--- src/rtl/ifu_way0.sv ---
// -----------------------------------------------------------------------------
// ifu_way0 -- two-entry in-order instruction fetch buffer.
//
// Takes fetch addresses from the PC unit and issues one 8-byte-aligned
// instruction memory request per accepted address. Each address owns one
// buffer entry. The entry fills when its in-order response returns and is
// presented to decode as a two-slot fetch packet. A flush discards every
// buffered packet. It also records how many outstanding responses must still
// be thrown away when they return.
//
// Ports
//   clk          in   single clock, rising edge
//   reset        in   synchronous, active-high reset
//   pcValid_i    in   PC unit presents a fetch address
//   pcAddr_i     in   [31:0] fetch address
//   pcReady_o    out  address consumed this cycle (request granted)
//   flush_i      in   redirect: drop buffered and in-flight packets
//   memReq_o     out  instruction memory request valid
//   memAddr_o    out  [31:0] request address, 8-byte aligned
//   memGnt_i     in   memory accepts the request this cycle
//   memRvalid_i  in   in-order response valid
//   memRdata_i   in   [63:0] packet: [31:0] slot 0, [63:32] slot 1
//   outValid_o   out  head packet valid to decode
//   outAddr_o    out  [31:0] full fetch address of the head packet
//   outInst0_o   out  [31:0] slot 0 instruction
//   outInst1_o   out  [31:0] slot 1 instruction
//   outReady_i   in   decode accepts the head packet
// -----------------------------------------------------------------------------
module ifu_way0 #(
    parameter int DEPTH = 2  // only 2 is supported: pointers are 1 bit wide
) (
    input  logic        clk,
    input  logic        reset,
    input  logic        pcValid_i,
    input  logic [31:0] pcAddr_i,
    output logic        pcReady_o,
    input  logic        flush_i,
    output logic        memReq_o,
    output logic [31:0] memAddr_o,
    input  logic        memGnt_i,
    input  logic        memRvalid_i,
    input  logic [63:0] memRdata_i,
    output logic        outValid_o,
    output logic [31:0] outAddr_o,
    output logic [31:0] outInst0_o,
    output logic [31:0] outInst1_o,
    input  logic        outReady_i
);

    typedef enum logic [1:0] {
        ST_EMPTY   = 2'd0,
        ST_PENDING = 2'd1,
        ST_FILLED  = 2'd2
    } entry_state_t;

    entry_state_t r_state [DEPTH];
    logic [31:0]  r_addr  [DEPTH];
    logic [63:0]  r_data  [DEPTH];
    logic         r_head;
    logic         r_tail;
    logic [1:0]   r_drop;      // stale responses still owed from before a flush

    logic [1:0]   w_alloc;
    logic [1:0]   w_npending;
    logic         w_fill_idx;
    logic         w_grant;
    logic         w_fill;
    logic         w_drop_rsp;
    logic         w_pop;
    logic [2:0]   w_owed;
    logic [1:0]   w_flush_drop;

    // Occupancy counts come only from registered state. A same-cycle pop
    // therefore cannot open space for a same-cycle grant.
    // NOTE: every always_comb output gets a default first, so no path leaves it unassigned (no latch).
    always_comb begin
        w_alloc    = 2'd0;
        w_npending = 2'd0;
        for (int i = 0; i < DEPTH; i++) begin
            if (r_state[i] != ST_EMPTY)   w_alloc    = w_alloc + 2'd1;
            if (r_state[i] == ST_PENDING) w_npending = w_npending + 2'd1;
        end
    end

    // Entries fill in allocation order. The oldest PENDING entry is therefore
    // the head, or the entry just behind it when the head is already FILLED.
    assign w_fill_idx = (r_state[r_head] == ST_PENDING) ? r_head : ~r_head;

    assign memReq_o  = pcValid_i & ~flush_i & ~reset
                     & (({1'b0, w_alloc} + {1'b0, r_drop}) < 3'd2);
    assign memAddr_o = {pcAddr_i[31:3], 3'b000};
    assign w_grant   = memReq_o & memGnt_i;
    assign pcReady_o = w_grant;

    // A response with no PENDING entry and nothing owed is a protocol error.
    // It matches neither term below and is ignored.
    assign w_fill     = memRvalid_i & ~flush_i & (r_drop == 2'd0) & (w_npending != 2'd0);
    assign w_drop_rsp = memRvalid_i & ~flush_i & (r_drop != 2'd0);

    assign outValid_o = (r_state[r_head] == ST_FILLED) & ~flush_i & ~reset;
    assign outAddr_o  = r_addr[r_head];
    assign outInst0_o = r_data[r_head][31:0];
    assign outInst1_o = r_data[r_head][63:32];
    assign w_pop      = outValid_o & outReady_i;

    // At a flush, every PENDING entry becomes an owed response. A response
    // arriving in the flush cycle pays off one of those owed responses.
    assign w_owed       = {1'b0, r_drop} + {1'b0, w_npending};
    assign w_flush_drop = w_owed[1:0] - {1'b0, memRvalid_i && (w_owed != 3'd0)};

    // NOTE: sequential state uses non-blocking assignments only, so every block sees pre-edge values.
    always_ff @(posedge clk) begin
        if (reset) begin
            for (int i = 0; i < DEPTH; i++) r_state[i] <= ST_EMPTY;
            r_head <= 1'b0;
            r_tail <= 1'b0;
            r_drop <= 2'd0;
        end else if (flush_i) begin
            for (int i = 0; i < DEPTH; i++) r_state[i] <= ST_EMPTY;
            r_head <= 1'b0;
            r_tail <= 1'b0;
            r_drop <= w_flush_drop;
        end else begin
            // Grant targets an EMPTY entry, fill a PENDING one and pop a
            // FILLED one. These are always distinct entries, so all three can
            // update in the same cycle.
            if (w_grant) begin
                r_state[r_tail] <= ST_PENDING;
                r_tail          <= ~r_tail;
            end
            if (w_fill) begin
                r_state[w_fill_idx] <= ST_FILLED;
            end
            if (w_pop) begin
                r_state[r_head] <= ST_EMPTY;
                r_head          <= ~r_head;
            end
            if (w_drop_rsp) begin
                r_drop <= r_drop - 2'd1;
            end
        end
    end

    // NOTE: payload storage has no reset; the entry state alone decides whether its contents are meaningful.
    always_ff @(posedge clk) begin
        if (w_grant) r_addr[r_tail]     <= pcAddr_i;
        if (w_fill)  r_data[w_fill_idx] <= memRdata_i;
    end

endmodule

--- config.mk ---
export PLATFORM = ihp-sg13g2
export DESIGN_NAME = ifu_way0
export DESIGN_NICKNAME = d
export VERILOG_FILES = /design/src/rtl/ifu_way0.sv
export SDC_FILE = /design/constraint.sdc
export NUM_CORES = 1
export LEC_CHECK = 0
export BUFFER_PORTS_ARGS = -buffer_cell sg13g2_buf_2
export CAP_MARGIN = 20
export CORE_UTILIZATION = 49
export DETAILED_ROUTE_END_ITERATION = 10
export PLACE_DENSITY = 0.77
export SYNTH_ARGS = -nofsm -noshare
export SYNTH_HDL_FRONTEND = slang
export SYNTH_SLANG_ARGS = --single-unit
--- constraint.sdc ---
create_clock -name clk -period 1.3 [get_ports clk]
set_clock_uncertainty 0.1 [all_clocks]
set_input_delay 0.325 -clock clk [delete_from_list [all_inputs] [get_ports clk]]
set_output_delay 0.325 -clock clk [all_outputs]
set_load 0.005 [all_outputs]
Word-level counts from Yosys, hierarchy flattened:

Memories as Yosys holds them, arrays and structs flattened. A register that Yosys moved wholly into a read port is not among the register bits.
Index checks and enable logic that the tools add are counted.

* bits in registers: 4
* bits in latches: 0
* bits in writable memories: 196
* ROM bits: 0
* input bits: 103
* output and inout port bits: 131
* word-level logic and storage cells: 85
* memories kept: 3

* $add $sub $neg: 6
* multipliers: 0
* div/mod/pow operators: 0
* magnitude comparators: 1
* eq/ne operators: 4
* shifts and indexed selects: 0
* multiplexer cells: 40
* bitwise logic cells: 17
* reductions and logical operators: 11

Memory list
* r_data: words 2, width 64, rd ports 1, clocked after Yosys merged registers in 1, write ports 1, line 58 `logic [63:0] r_data [DEPTH];`
* r_addr: words 2, width 32, rd ports 1, clocked after Yosys merged registers in 1, write ports 1, line 57 `logic [31:0] r_addr [DEPTH];`
* r_state: words 2, width 2, rd ports 3, clocked after Yosys merged registers in 1, write ports 3, line 56 `entry_state_t r_state [DEPTH];`

Operators with widths (number)
* 1-bit 2-to-1 mux: 32
* 2-bit 2-to-1 mux: 8
* 1-bit AND: 11
* 2-bit nonzero test: 5
* 2-bit by 2-bit adder with 3-bit output: 2
* 2-bit by 1-bit == test with 1-bit output (second input constant): 3
* 2-bit OR reduction: 3
* 2-bit by 1-bit adder with 2-bit output (second input constant): 2
* 1-bit NOT: 4
* 3-bit by 2-bit less-than comparator with 1-bit output (second input constant): 1
* 3-bit nonzero test: 1
* 2-bit == test (second input constant): 1
* 2-bit zero test: 1
* 1-bit OR: 2
* 2-bit by 1-bit subtractor with 2-bit output: 1
* 2-bit by 1-bit subtractor with 2-bit output (second input constant): 1
* 1-bit logical AND: 1

Longest topological paths before layout:

Gate-level depths: netlist of the first run.
An unclocked memory read counts as a cell.

* word-level depth: 15
* mapped depth: 8
* gate-level depth less buffers: 5

Least setup slack after synthesis of the first run:

No wires, ideal clock.

* kind: in2reg
* start: input port flush_i
* end: memory r_state[1][0] in the netlist's numbering
* library setup time: 0.138 ns
* arrival: 1.184 ns
* required time: 1.062 ns
* setup slack: -0.122 ns
* cell stages on the path: 7
* path buffers: 3
* cell sequence: buf_16 > nor2_2 > and4_2 > nand4_1 > buf_4 > buf_16 > a221oi_1

RTL lines
* start: declaration: line 37 `input logic flush_i,`
* end: declaration: line 56

==> impl_metrics.toml, run 1 <==
[status]
status = "complete, but fails checks"
violations = "setup timing"

[run]
cap_viol_max_count = 0

[cts]
cts.sinks = 201
cts_buffers = 31
clkLatencyLatePin_ps = 290
ctsLongestPathBuffers = 3
cts.htree.levels = 2
ctsHoldBuffers = 0
path_clk_slew_ps = 30
cts_tree = "done"
ctsRootBufferMaster = "buf_8"

[yosys]
synth_area_leaders = "dfrbpq_1 (58%), mux2_1 (31%), buf_16 (3.7%)"
syn-cell-area_um2 = 16900
synth_top_cells_by_count = "mux2_1 (289), dfrbpq_1 (201), buf_1 (42)"
syn_area_per_cell_um2 = 27.2
synth_most_common_cell = "mux2_1"
synth_top_area_share = 0.581
synth.largest_area_cell = "dfrbpq_1"
synth_seq_area_share = 0.581
synth_ff_type = "dfrbpq_1"
ys_types = 31
synthCells = 624
synth-seq-cells = 201
yosys_warnings = 1

[setup_path]
crit_arrival_ps = 1630
worstReg2RegStart = "r_state[0][1]"
reg2reg_to = "r_data[1][61]"
critPathSlowestCell = "dfrbpq_2"
max_stage_delay_ps = 190
critical_path.cell_chain = "buf_1, nor2b_2, mux2_1, xnor2_1, buf_2, buf_1, and2_2, buf_16, buf_8, mux2_1"
reg2regPathDepth = 10
critical_path_buf_inv_count = 5
required_ps = 1370
crit_family = "buffers and inverters"
ff2ff_setup_slack_ps = -260
cp-end-kind = "flop"
start_kind = "flop"
crit_fanout = 7
crit_type = "flop to flop"

[floorplanning]
die_y_um = 221
taps = 0
die_width_um = 221
placementRows = 48
start_util = 0.504
dieArea_um2 = 48800
io_pins = 234
fp.coreArea_um2 = 33600

[min_path]
hp-start = "memRdata_i[27]"
holdPathStages = 2
holdPathEnd = "r_data[0][27]"
hold_class = "input port to flop"

[timing]
fin_crit_ps = 1560
hold_ws_ps = 130
final-setup-viol-count = 296
worst-slew-pin-transition_ps = 280
period_share = 1.20
layout_setup_ws_ps = -256
fanout_violations = 0
rsz0062_at_grt = "true"
drv_slew = 0
finalHoldViolCount = 0
fmax_mhz = 643
relSlewSlack = 0.888

[placement]
place_area_um2 = 20500
gp_congestion = 0.556
numPortBuffers = 230
dp_hpwl_um = 23600
place_ws_ps = -407

[final_layout]
drive_above_1_share = 0.311
antennaDiodeCount = 0
synthToLayoutAreaGrowth_pct = 39.0
final_util = 0.701
fin_nets = 1251
fillers = 1394
stdcell_area_um2 = 23600

[route]
drc = 0
first_pass_iters = 4
vias_per_cell = 5.06
dr_wl_metal4_um = 207
antenna_left = 0
wl_um = 31100
drt-metal2-wl_um = 17000
drt_iter0_drc = 186
wl_per_cell_um = 27.0
wl_metal3_um = 13900
vias = 5818

[global_routing]
overflow = 0
antenna_found_initial = 0
grt_pass1_vias = 6675
grt_pass1_wl_um = 46800
grt_start_max_net_pins = 9
track_usage = 0.0827

[power_and_ir_drop]
ir_worst_vdd_mv = 9.89
p_leak_uw = 0.863
p_per_area_nw_per_um2 = 692
==> final cells by class <==
class                           count  area (um^2)  area share
Clock inverter                      1         5.44    0.000231
Timing Repair Buffer              358         4880       0.207
Sequential cell                   201         9850       0.418
Clock buffer                       34         1430      0.0609
Tie cell                          204         1480      0.0629
Multi-Input combinational cell    347         5870       0.249
Inverter                            5         27.2     0.00116
==> repair_timing <==
item | 4_1_cts | 5_1_grt
setup buffers | 32 | 8
endpoints found under the hold margin | 0 | 0
setup endpoints to repair | 280 | 298
cloned | 0 | 0
pin swaps | 6 | 4
gates resized for setup | 93 | 16
==> placed cells by master, fill, tap and decap left out, types with 6 or more instances in the layout <==
cell type | Yosys | routed
mux2_1 | 289 | 289
buf_2 | 2 | 244
tiehi | 1 | 201
dfrbpq_1 | 201 | 197
buf_16 | 14 | 67
buf_1 | 42 | 48
buf_8 | 9 | 26
o21ai_1 | 9 | 9
and2_1 | 9 | 9
buf_4 | 2 | 7
inv_1 | 5 | 6
==> how the worst max path moves through the flow <==
stage	startpoint	endpoint	slack, ps	depth (start not counted)
final	r_state[0][1]	r_data[1][61]	-260	10
after global routing	r_state[0][1]	r_state[1][1]	-310	13
after CTS	r_state[0][0]	pcReady_o	-230	7
after detailed placement	memRvalid_i	r_data[0][54]	-410	10
after global placement	reset	r_addr[1][17]	-220	7
after floorplan	reset	r_state[1][0]	-80	7
==> registers in the layout, summed over array words and instances (netlist names), named ones only <==
signal and flops:
r_tail 1, r_state 4, r_data 128, r_addr 64
r_head 1, r_drop 2
==> metrics by stage <==
stage,total power (uW),instances,setup TNS [ps]
2_1_floorplan,10500,826,-11220
3_3_place_gp,11000,1075,-23930
3_5_place_dp,11100,1076,-27690
4_1_cts,16400,1143,-27670
5_1_grt,16800,1150,-61570
6_report,16300,1150,-42480
==> metal layers <==
layer / GRT usage / vias to the layer above / part of all wire
Metal5: 0 / - / 0.00023
Metal4: 0.000450 / 2 / 0.0067
Metal3: 0.136 / 43 / 0.45
Metal2: 0.200 / 2569 / 0.55
Metal1: - / 3204 / -
==> cells by family (layout without fill, tap and decap cells) <==
| kind of cell | Yosys count | count (layout) | share of synthesized area |
|---|---|---|---|
| simple gates | 37 | 37 | 0.0224 |
| mux | 289 | 289 | 0.309 |
| compound gates | 17 | 17 | 0.0105 |
| other cells | 2 | 204 | 0.000857 |
| xor+xnor | 4 | 4 | 0.00343 |
| buf+inv | 74 | 398 | 0.0724 |
| flops | 201 | 201 | 0.581 |
==> power by group <==
group          switching, uW  internal [uW]
Clock                   1760           3500
Sequential               272           9480
Combinational            458            821
Total                   2480          13800
(Power assumes the default switching activity.)
==> run 2, diff against run 1 <==
--- a/config.mk
+++ b/config.mk
@@ -10,6 +10,7 @@
 export CORE_UTILIZATION = 49
 export DETAILED_ROUTE_END_ITERATION = 10
 export PLACE_DENSITY = 0.77
+export REMOVE_ABC_BUFFERS = 1
 export SYNTH_ARGS = -nofsm -noshare
 export SYNTH_HDL_FRONTEND = slang
 export SYNTH_SLANG_ARGS = --single-unit
==> run 2 against run 1 <==
Against the previous run: the flow still finishes with violations (setup timing); sequential cell count unchanged; critical endpoint is now pcReady_o; largest cell class unchanged; critical path depth decreased by 3; largest power group unchanged; sequential power about the same; die area unchanged; critical path type is now flop to primary output; non-clock buffer count decreased by 16; total power about the same; global-route usage about the same.
==> impl_metrics.toml, run 2 (synthesis gave the netlist of run 1 again) <==
[status]
status = "complete, but fails checks"
violations = "setup timing"

[timing]
fmax_mhz = 657
hold_ws_ps = 124
rsz0062_at_grt = "true"
fin_crit_ps = 1520
fin_tns_setup_ps = -28010
final-setup-viol-count = 290
finalHoldViolCount = 0
period_share = 1.17
worst-slew-pin-transition_ps = 184
fanout_violations = 0
drv_slew = 0
relSlewSlack = 0.926
layout_setup_ws_ps = -223

[final_layout]
largest_reg_flops = 128
drive_above_1_share = 0.315
final_common_cell = "mux2_1"
largestRegisters = "r_data: 128 flops, r_addr: 64 flops, r_state: 4 flops"
antennaDiodeCount = 0
synthToLayoutAreaGrowth_pct = 40.4
final_cell_mix = "mux2_1 (289), buf_2 (237), tiehi (201)"
final_cells = 1134
fin_nets = 1235
top_register = "r_data"

[min_path]
hold_class = "input port to flop"

[global_routing]
antenna_found_initial = 0
grt_start_max_net_pins = 9
grt_pass1_wl_um = 46300
track_usage = 0.0827
grt_pass1_vias = 6405
overflow = 0

[power_and_ir_drop]
p_leak_uw = 0.858
clkPwrFrac = 0.324
combPwrFrac = 0.078
ir_worst_vdd_mv = 11.8
p_seq_frac = 0.598
p_per_area_nw_per_um2 = 685
p_sw_uw = 2500
power_uw = 16300
internal-power_uw = 13800
switching_share = 0.154

[route]
antenna_left = 0
drt-metal2-wl_um = 18500
drc = 0
wl_um = 31500
dr_wl_metal4_um = 97
wl_metal3_um = 12900
drt_iter0_drc = 188
first_pass_iters = 4
vias_per_cell = 5.02
highest_layer = "Metal4"
wl_per_cell_um = 27.8
vias = 5695

[cts]
ctsRootBufferMaster = "buf_8"
cts_tree = "done"
cts_buffers = 31
cts.htree.levels = 2
path_clk_slew_ps = 30
ctsHoldBuffers = 0
clkLatencyLatePin_ps = 300
cts.sinks = 201
ctsLongestPathBuffers = 3

[setup_path]
max_stage_delay_ps = 190
crit_type = "flop to primary output"
crit_top_cell = "buf_2"
required_ps = 880
crit_end = "pcReady_o"
crit_family = "buffers and inverters"
ff2ff_setup_slack_ps = -120
critical_path_buf_inv_count = 4
reg2reg_to = "r_data[0][20]"
startpoint = "r_state[0][0]"
crit_arrival_ps = 1100
start_kind = "flop"
critPathSlowestCell = "dfrbpq_2"
cp_num_cells = 7
critical_path.cell_chain = "buf_2, or3_1, o21ai_1, buf_1, nand3_1, inv_1, buf_2"
crit_fanout = 3
cp-end-kind = "primary output"
reg2regPathDepth = 9

[placement]
gp_congestion = 0.537
place_ws_ps = -210
dpl.cell_count = 1065
numPortBuffers = 230
dp_hpwl_um = 24300

[floorplanning]
start_util = 0.504
taps = 0
dieArea_um2 = 48800
io_pins = 234
placementRows = 48
die_width_um = 221
die_y_um = 221
fp.coreArea_um2 = 33600

[run]
cap_viol_max_count = 0
[run 2: changes by cell type in the layout (fill, tap and decap cells not counted), moves of 4 or more]
cell | previous run | this run
buf_16 | 67 | 77
buf_4 | 7 | 3
buf_1 | 48 | 32
buf_2 | 244 | 237
[run 2: worst register-to-register path, stage delays in order (launching register included)]
cell and delay [ps]:
dfrbpq_2 230, buf_1 90, mux2_1 160, xnor2_1 110
buf_1 90, nor2b_2 80, buf_2 100, buf_8 90
buf_8 80, mux2_1 150
[run 2: timing repair]
action                                  in CTS  in global routing
resized for setup                           90                 30
pin swaps                                   10                  7
setup buffers                               28                 18
endpoints found under the setup margin     257                295
[run 2: how the worst min path moves through the flow]
stage / startpoint / endpoint / slack (ps) / cells past startpoint
finish: memRdata_i[36] / r_data[0][36] / 120 / 2
global route: memRdata_i[8] / r_data[0][8] / 90 / 2
CTS: memRdata_i[36] / r_data[0][36] / 100 / 2
detailed placement: r_data[1][53] / r_data[1][53] / 210 / 1
global placement: r_data[1][26] / r_data[1][26] / 210 / 1
floorplan: r_state[1][0] / r_state[1][0] / 200 / 2
[run 2: per-stage QoR]
stage	area, um^2	util
2_1_floorplan	17200	-
3_3_place_gp	20600	0.612
3_5_place_dp	20600	0.612
4_1_cts	23400	0.697
5_1_grt	23800	0.708
6_report	23800	0.708
[run 2: power by group through the flow]
stage / Sequential [uW] / Clock [uW] / Combinational, uW
after floorplan: 9710 / 0 / 714
after global placement: 9810 / 0 / 1210
after detailed placement: 9830 / 0 / 1240
after CTS: 9760 / 5340 / 1270
after global routing: 9830 / 5560 / 1390
final: 9760 / 5280 / 1270
[run 2: final cells by class]
class	instances	area (um^2)
fillers	1374	9820
flip-flops and latches	201	9850
multi-input cells	347	5880
clock inverters	1	5.44
clock buffers	34	1430
repair buffers	342	5120
tie cells	204	1480
inverters	5	27.2
[run 2: layer usage]
| metal | up-vias | GRT usage |
|---|---|---|
| Metal2 | 2486 | 0.213 |
| Metal5 | - | 0 |
| Metal1 | 3185 | - |
| Metal3 | 24 | 0.126 |
| Metal4 | 0 | 0 |
==> run 3, diff against run 2 <==
--- a/config.mk
+++ b/config.mk
@@ -7,9 +7,9 @@
 export LEC_CHECK = 0
 export BUFFER_PORTS_ARGS = -buffer_cell sg13g2_buf_2
 export CAP_MARGIN = 20
-export CORE_UTILIZATION = 49
+export CORE_UTILIZATION = 54
 export DETAILED_ROUTE_END_ITERATION = 10
-export PLACE_DENSITY = 0.77
+export PLACE_DENSITY = 0.81
 export REMOVE_ABC_BUFFERS = 1
 export SYNTH_ARGS = -nofsm -noshare
 export SYNTH_HDL_FRONTEND = slang
==> constraint.sdc (replaced) <==
create_clock -name clk -period 1.6 [get_ports clk]
set_clock_uncertainty 0.1 [all_clocks]
set_input_delay 0.4 -clock clk [delete_from_list [all_inputs] [get_ports clk]]
set_output_delay 0.4 -clock clk [all_outputs]
set_load 0.005 [all_outputs]
==> run 3 against run 2 <==
Against the previous run: the run now ends clean; wire length decreased by 4.2%; via count decreased by 1.4%; sequential power decreased by 19%; final cell count decreased by 2.0%.
==> impl_metrics.toml, run 3 (synthesis gave the netlist of run 1 again) <==
[setup_path]
crit_type = "flop to primary output"
start_kind = "flop"
crit_arrival_ps = 1090
cp-end-kind = "primary output"
critPathSlowestCell = "dfrbpq_2"
critical_path.cell_chain = "buf_8, or3_1, o21ai_1, nand3_1, inv_1, buf_2"
critical_path_buf_inv_count = 3
cp_num_cells = 6
startpoint = "r_state[0][0]"
max_stage_delay_ps = 190
reg2regPathDepth = 8
crit_fanout = 4
crit_family = "simple AND/OR/NAND/NOR gates"
required_ps = 1100

[cts]
clkLatencyLatePin_ps = 300
ctsLongestPathBuffers = 3
cts_tree = "done"
cts_buffers = 31
path_clk_slew_ps = 30
cts.sinks = 201
ctsRootBufferMaster = "buf_8"
cts.htree.levels = 2
ctsHoldBuffers = 0

[status]
status = "finished clean"

[power_and_ir_drop]
power_uw = 13200
p_per_area_nw_per_um2 = 595
ir_worst_vdd_mv = 16.8
p_leak_uw = 0.720

[floorplanning]
die_y_um = 212
io_pins = 234
placementRows = 46
die_width_um = 212
start_util = 0.552
dieArea_um2 = 45000
fp.coreArea_um2 = 30700
taps = 0

[final_layout]
final_common_cell = "mux2_1"
drive_above_1_share = 0.293
top_register = "r_data"
final_cell_mix = "mux2_1 (289), buf_2 (240), tiehi (201)"
synthToLayoutAreaGrowth_pct = 31.0
antennaDiodeCount = 0
fillers = 1282
largest_reg_flops = 128
largestRegisters = "r_data: 128 flops, r_addr: 64 flops, r_state: 4 flops"
final_cells = 1111
fin_nets = 1212

[timing]
fin_tns_setup_ps = 0
worst-slew-pin-transition_ps = 215
fin_crit_ps = 1590
period_share = 0.991
relSlewSlack = 0.914
drv_slew = 0
fanout_violations = 0
finalHoldViolCount = 0
rsz0062_at_grt = "true"
fmax_mhz = 631
final-setup-viol-count = 0

[global_routing]
track_usage = 0.0859
grt_pass1_vias = 6280
antenna_found_initial = 0
grt_pass1_wl_um = 44800
grt_start_max_net_pins = 9
overflow = 0

[route]
vias = 5615
drc = 0
antenna_left = 0
wl_um = 30200
wl_metal3_um = 12200
dr_wl_metal4_um = 230
drt_iter0_drc = 203
drt-metal2-wl_um = 17700
wl_per_cell_um = 27.1
first_pass_iters = 4
vias_per_cell = 5.05

[run]
cap_viol_max_count = 0

[placement]
dp_hpwl_um = 23300
dpl.cell_count = 1057
gp_congestion = 0.547
numPortBuffers = 230

[min_path]
hp-start = "memRdata_i[31]"
hold_class = "input port to flop"
holdPathStages = 2
run 3: changes by cell type in the layout (fill, tap and decap cells not counted), sizes merged:
cell,before,now
buf,376,353
run 3: per-layer routing:
layer / GRT usage / part of all wire / vias to the layer above
Metal2: 0.223 / 0.59 / 2448
Metal1: - / - / 3132
Metal4: 0 / 0.0076 / 0
Metal3: 0.130 / 0.41 / 35
Metal5: 0 / 0 / -
run 3: through the flow:
step | utilization | hold slack [ps] | instance area, um^2 | worst slack [ps]
after floorplan | - | 199 | 17200 | -2070
after global placement | 0.655 | 208 | 20100 | 14.7
after detailed placement | 0.655 | 210 | 20100 | -13.0
after CTS | 0.708 | 181 | 21700 | -0.809
after global routing | 0.723 | 169 | 22200 | -73.5
final | 0.723 | 200 | 22200 | 14.9
run 3: repair_timing:
action / in CTS / in global routing
cloned: 0 / 0
setup endpoints to repair: 87 / 149
resized for setup: 28 / 28
setup buffers: 5 / 14
pin swaps: 3 / 1
run 3: worst reg2reg max path: cells and delay by family, from the launching register on:
kind	cells	stage delay, ps
buffers and inverters	4	450
XOR/XNOR	1	140
AND/OR/NAND/NOR	1	100
multiplexers	2	360
flip-flops	1	230
run 3: path summary, 6_finish.rpt:
| kind | to | slack [ps] |
|---|---|---|
| max | pcReady_o | 10 |
| min | r_data[0][31] | 200 |
| max reg2reg | r_data[0][28] | 100 |
| min reg2reg | r_data[0][58] | 210 |
run 3: report_power, final:
group | switching, uW | internal, uW
Sequential | 223 | 7700
Clock | 1430 | 2850
Combinational | 365 | 648
Total | 2020 | 11200
run 3: layout make-up:
cell class,count,area (um^2),share of cell area
Clock buffer,34,1430,0.0646
Clock inverter,1,5.44,0.000245
Inverter,5,27.2,0.00123
Multi-Input combinational cell,347,5860,0.264
Sequential cell,201,9850,0.444
Tie cell,204,1480,0.0667
Timing Repair Buffer,319,3550,0.160
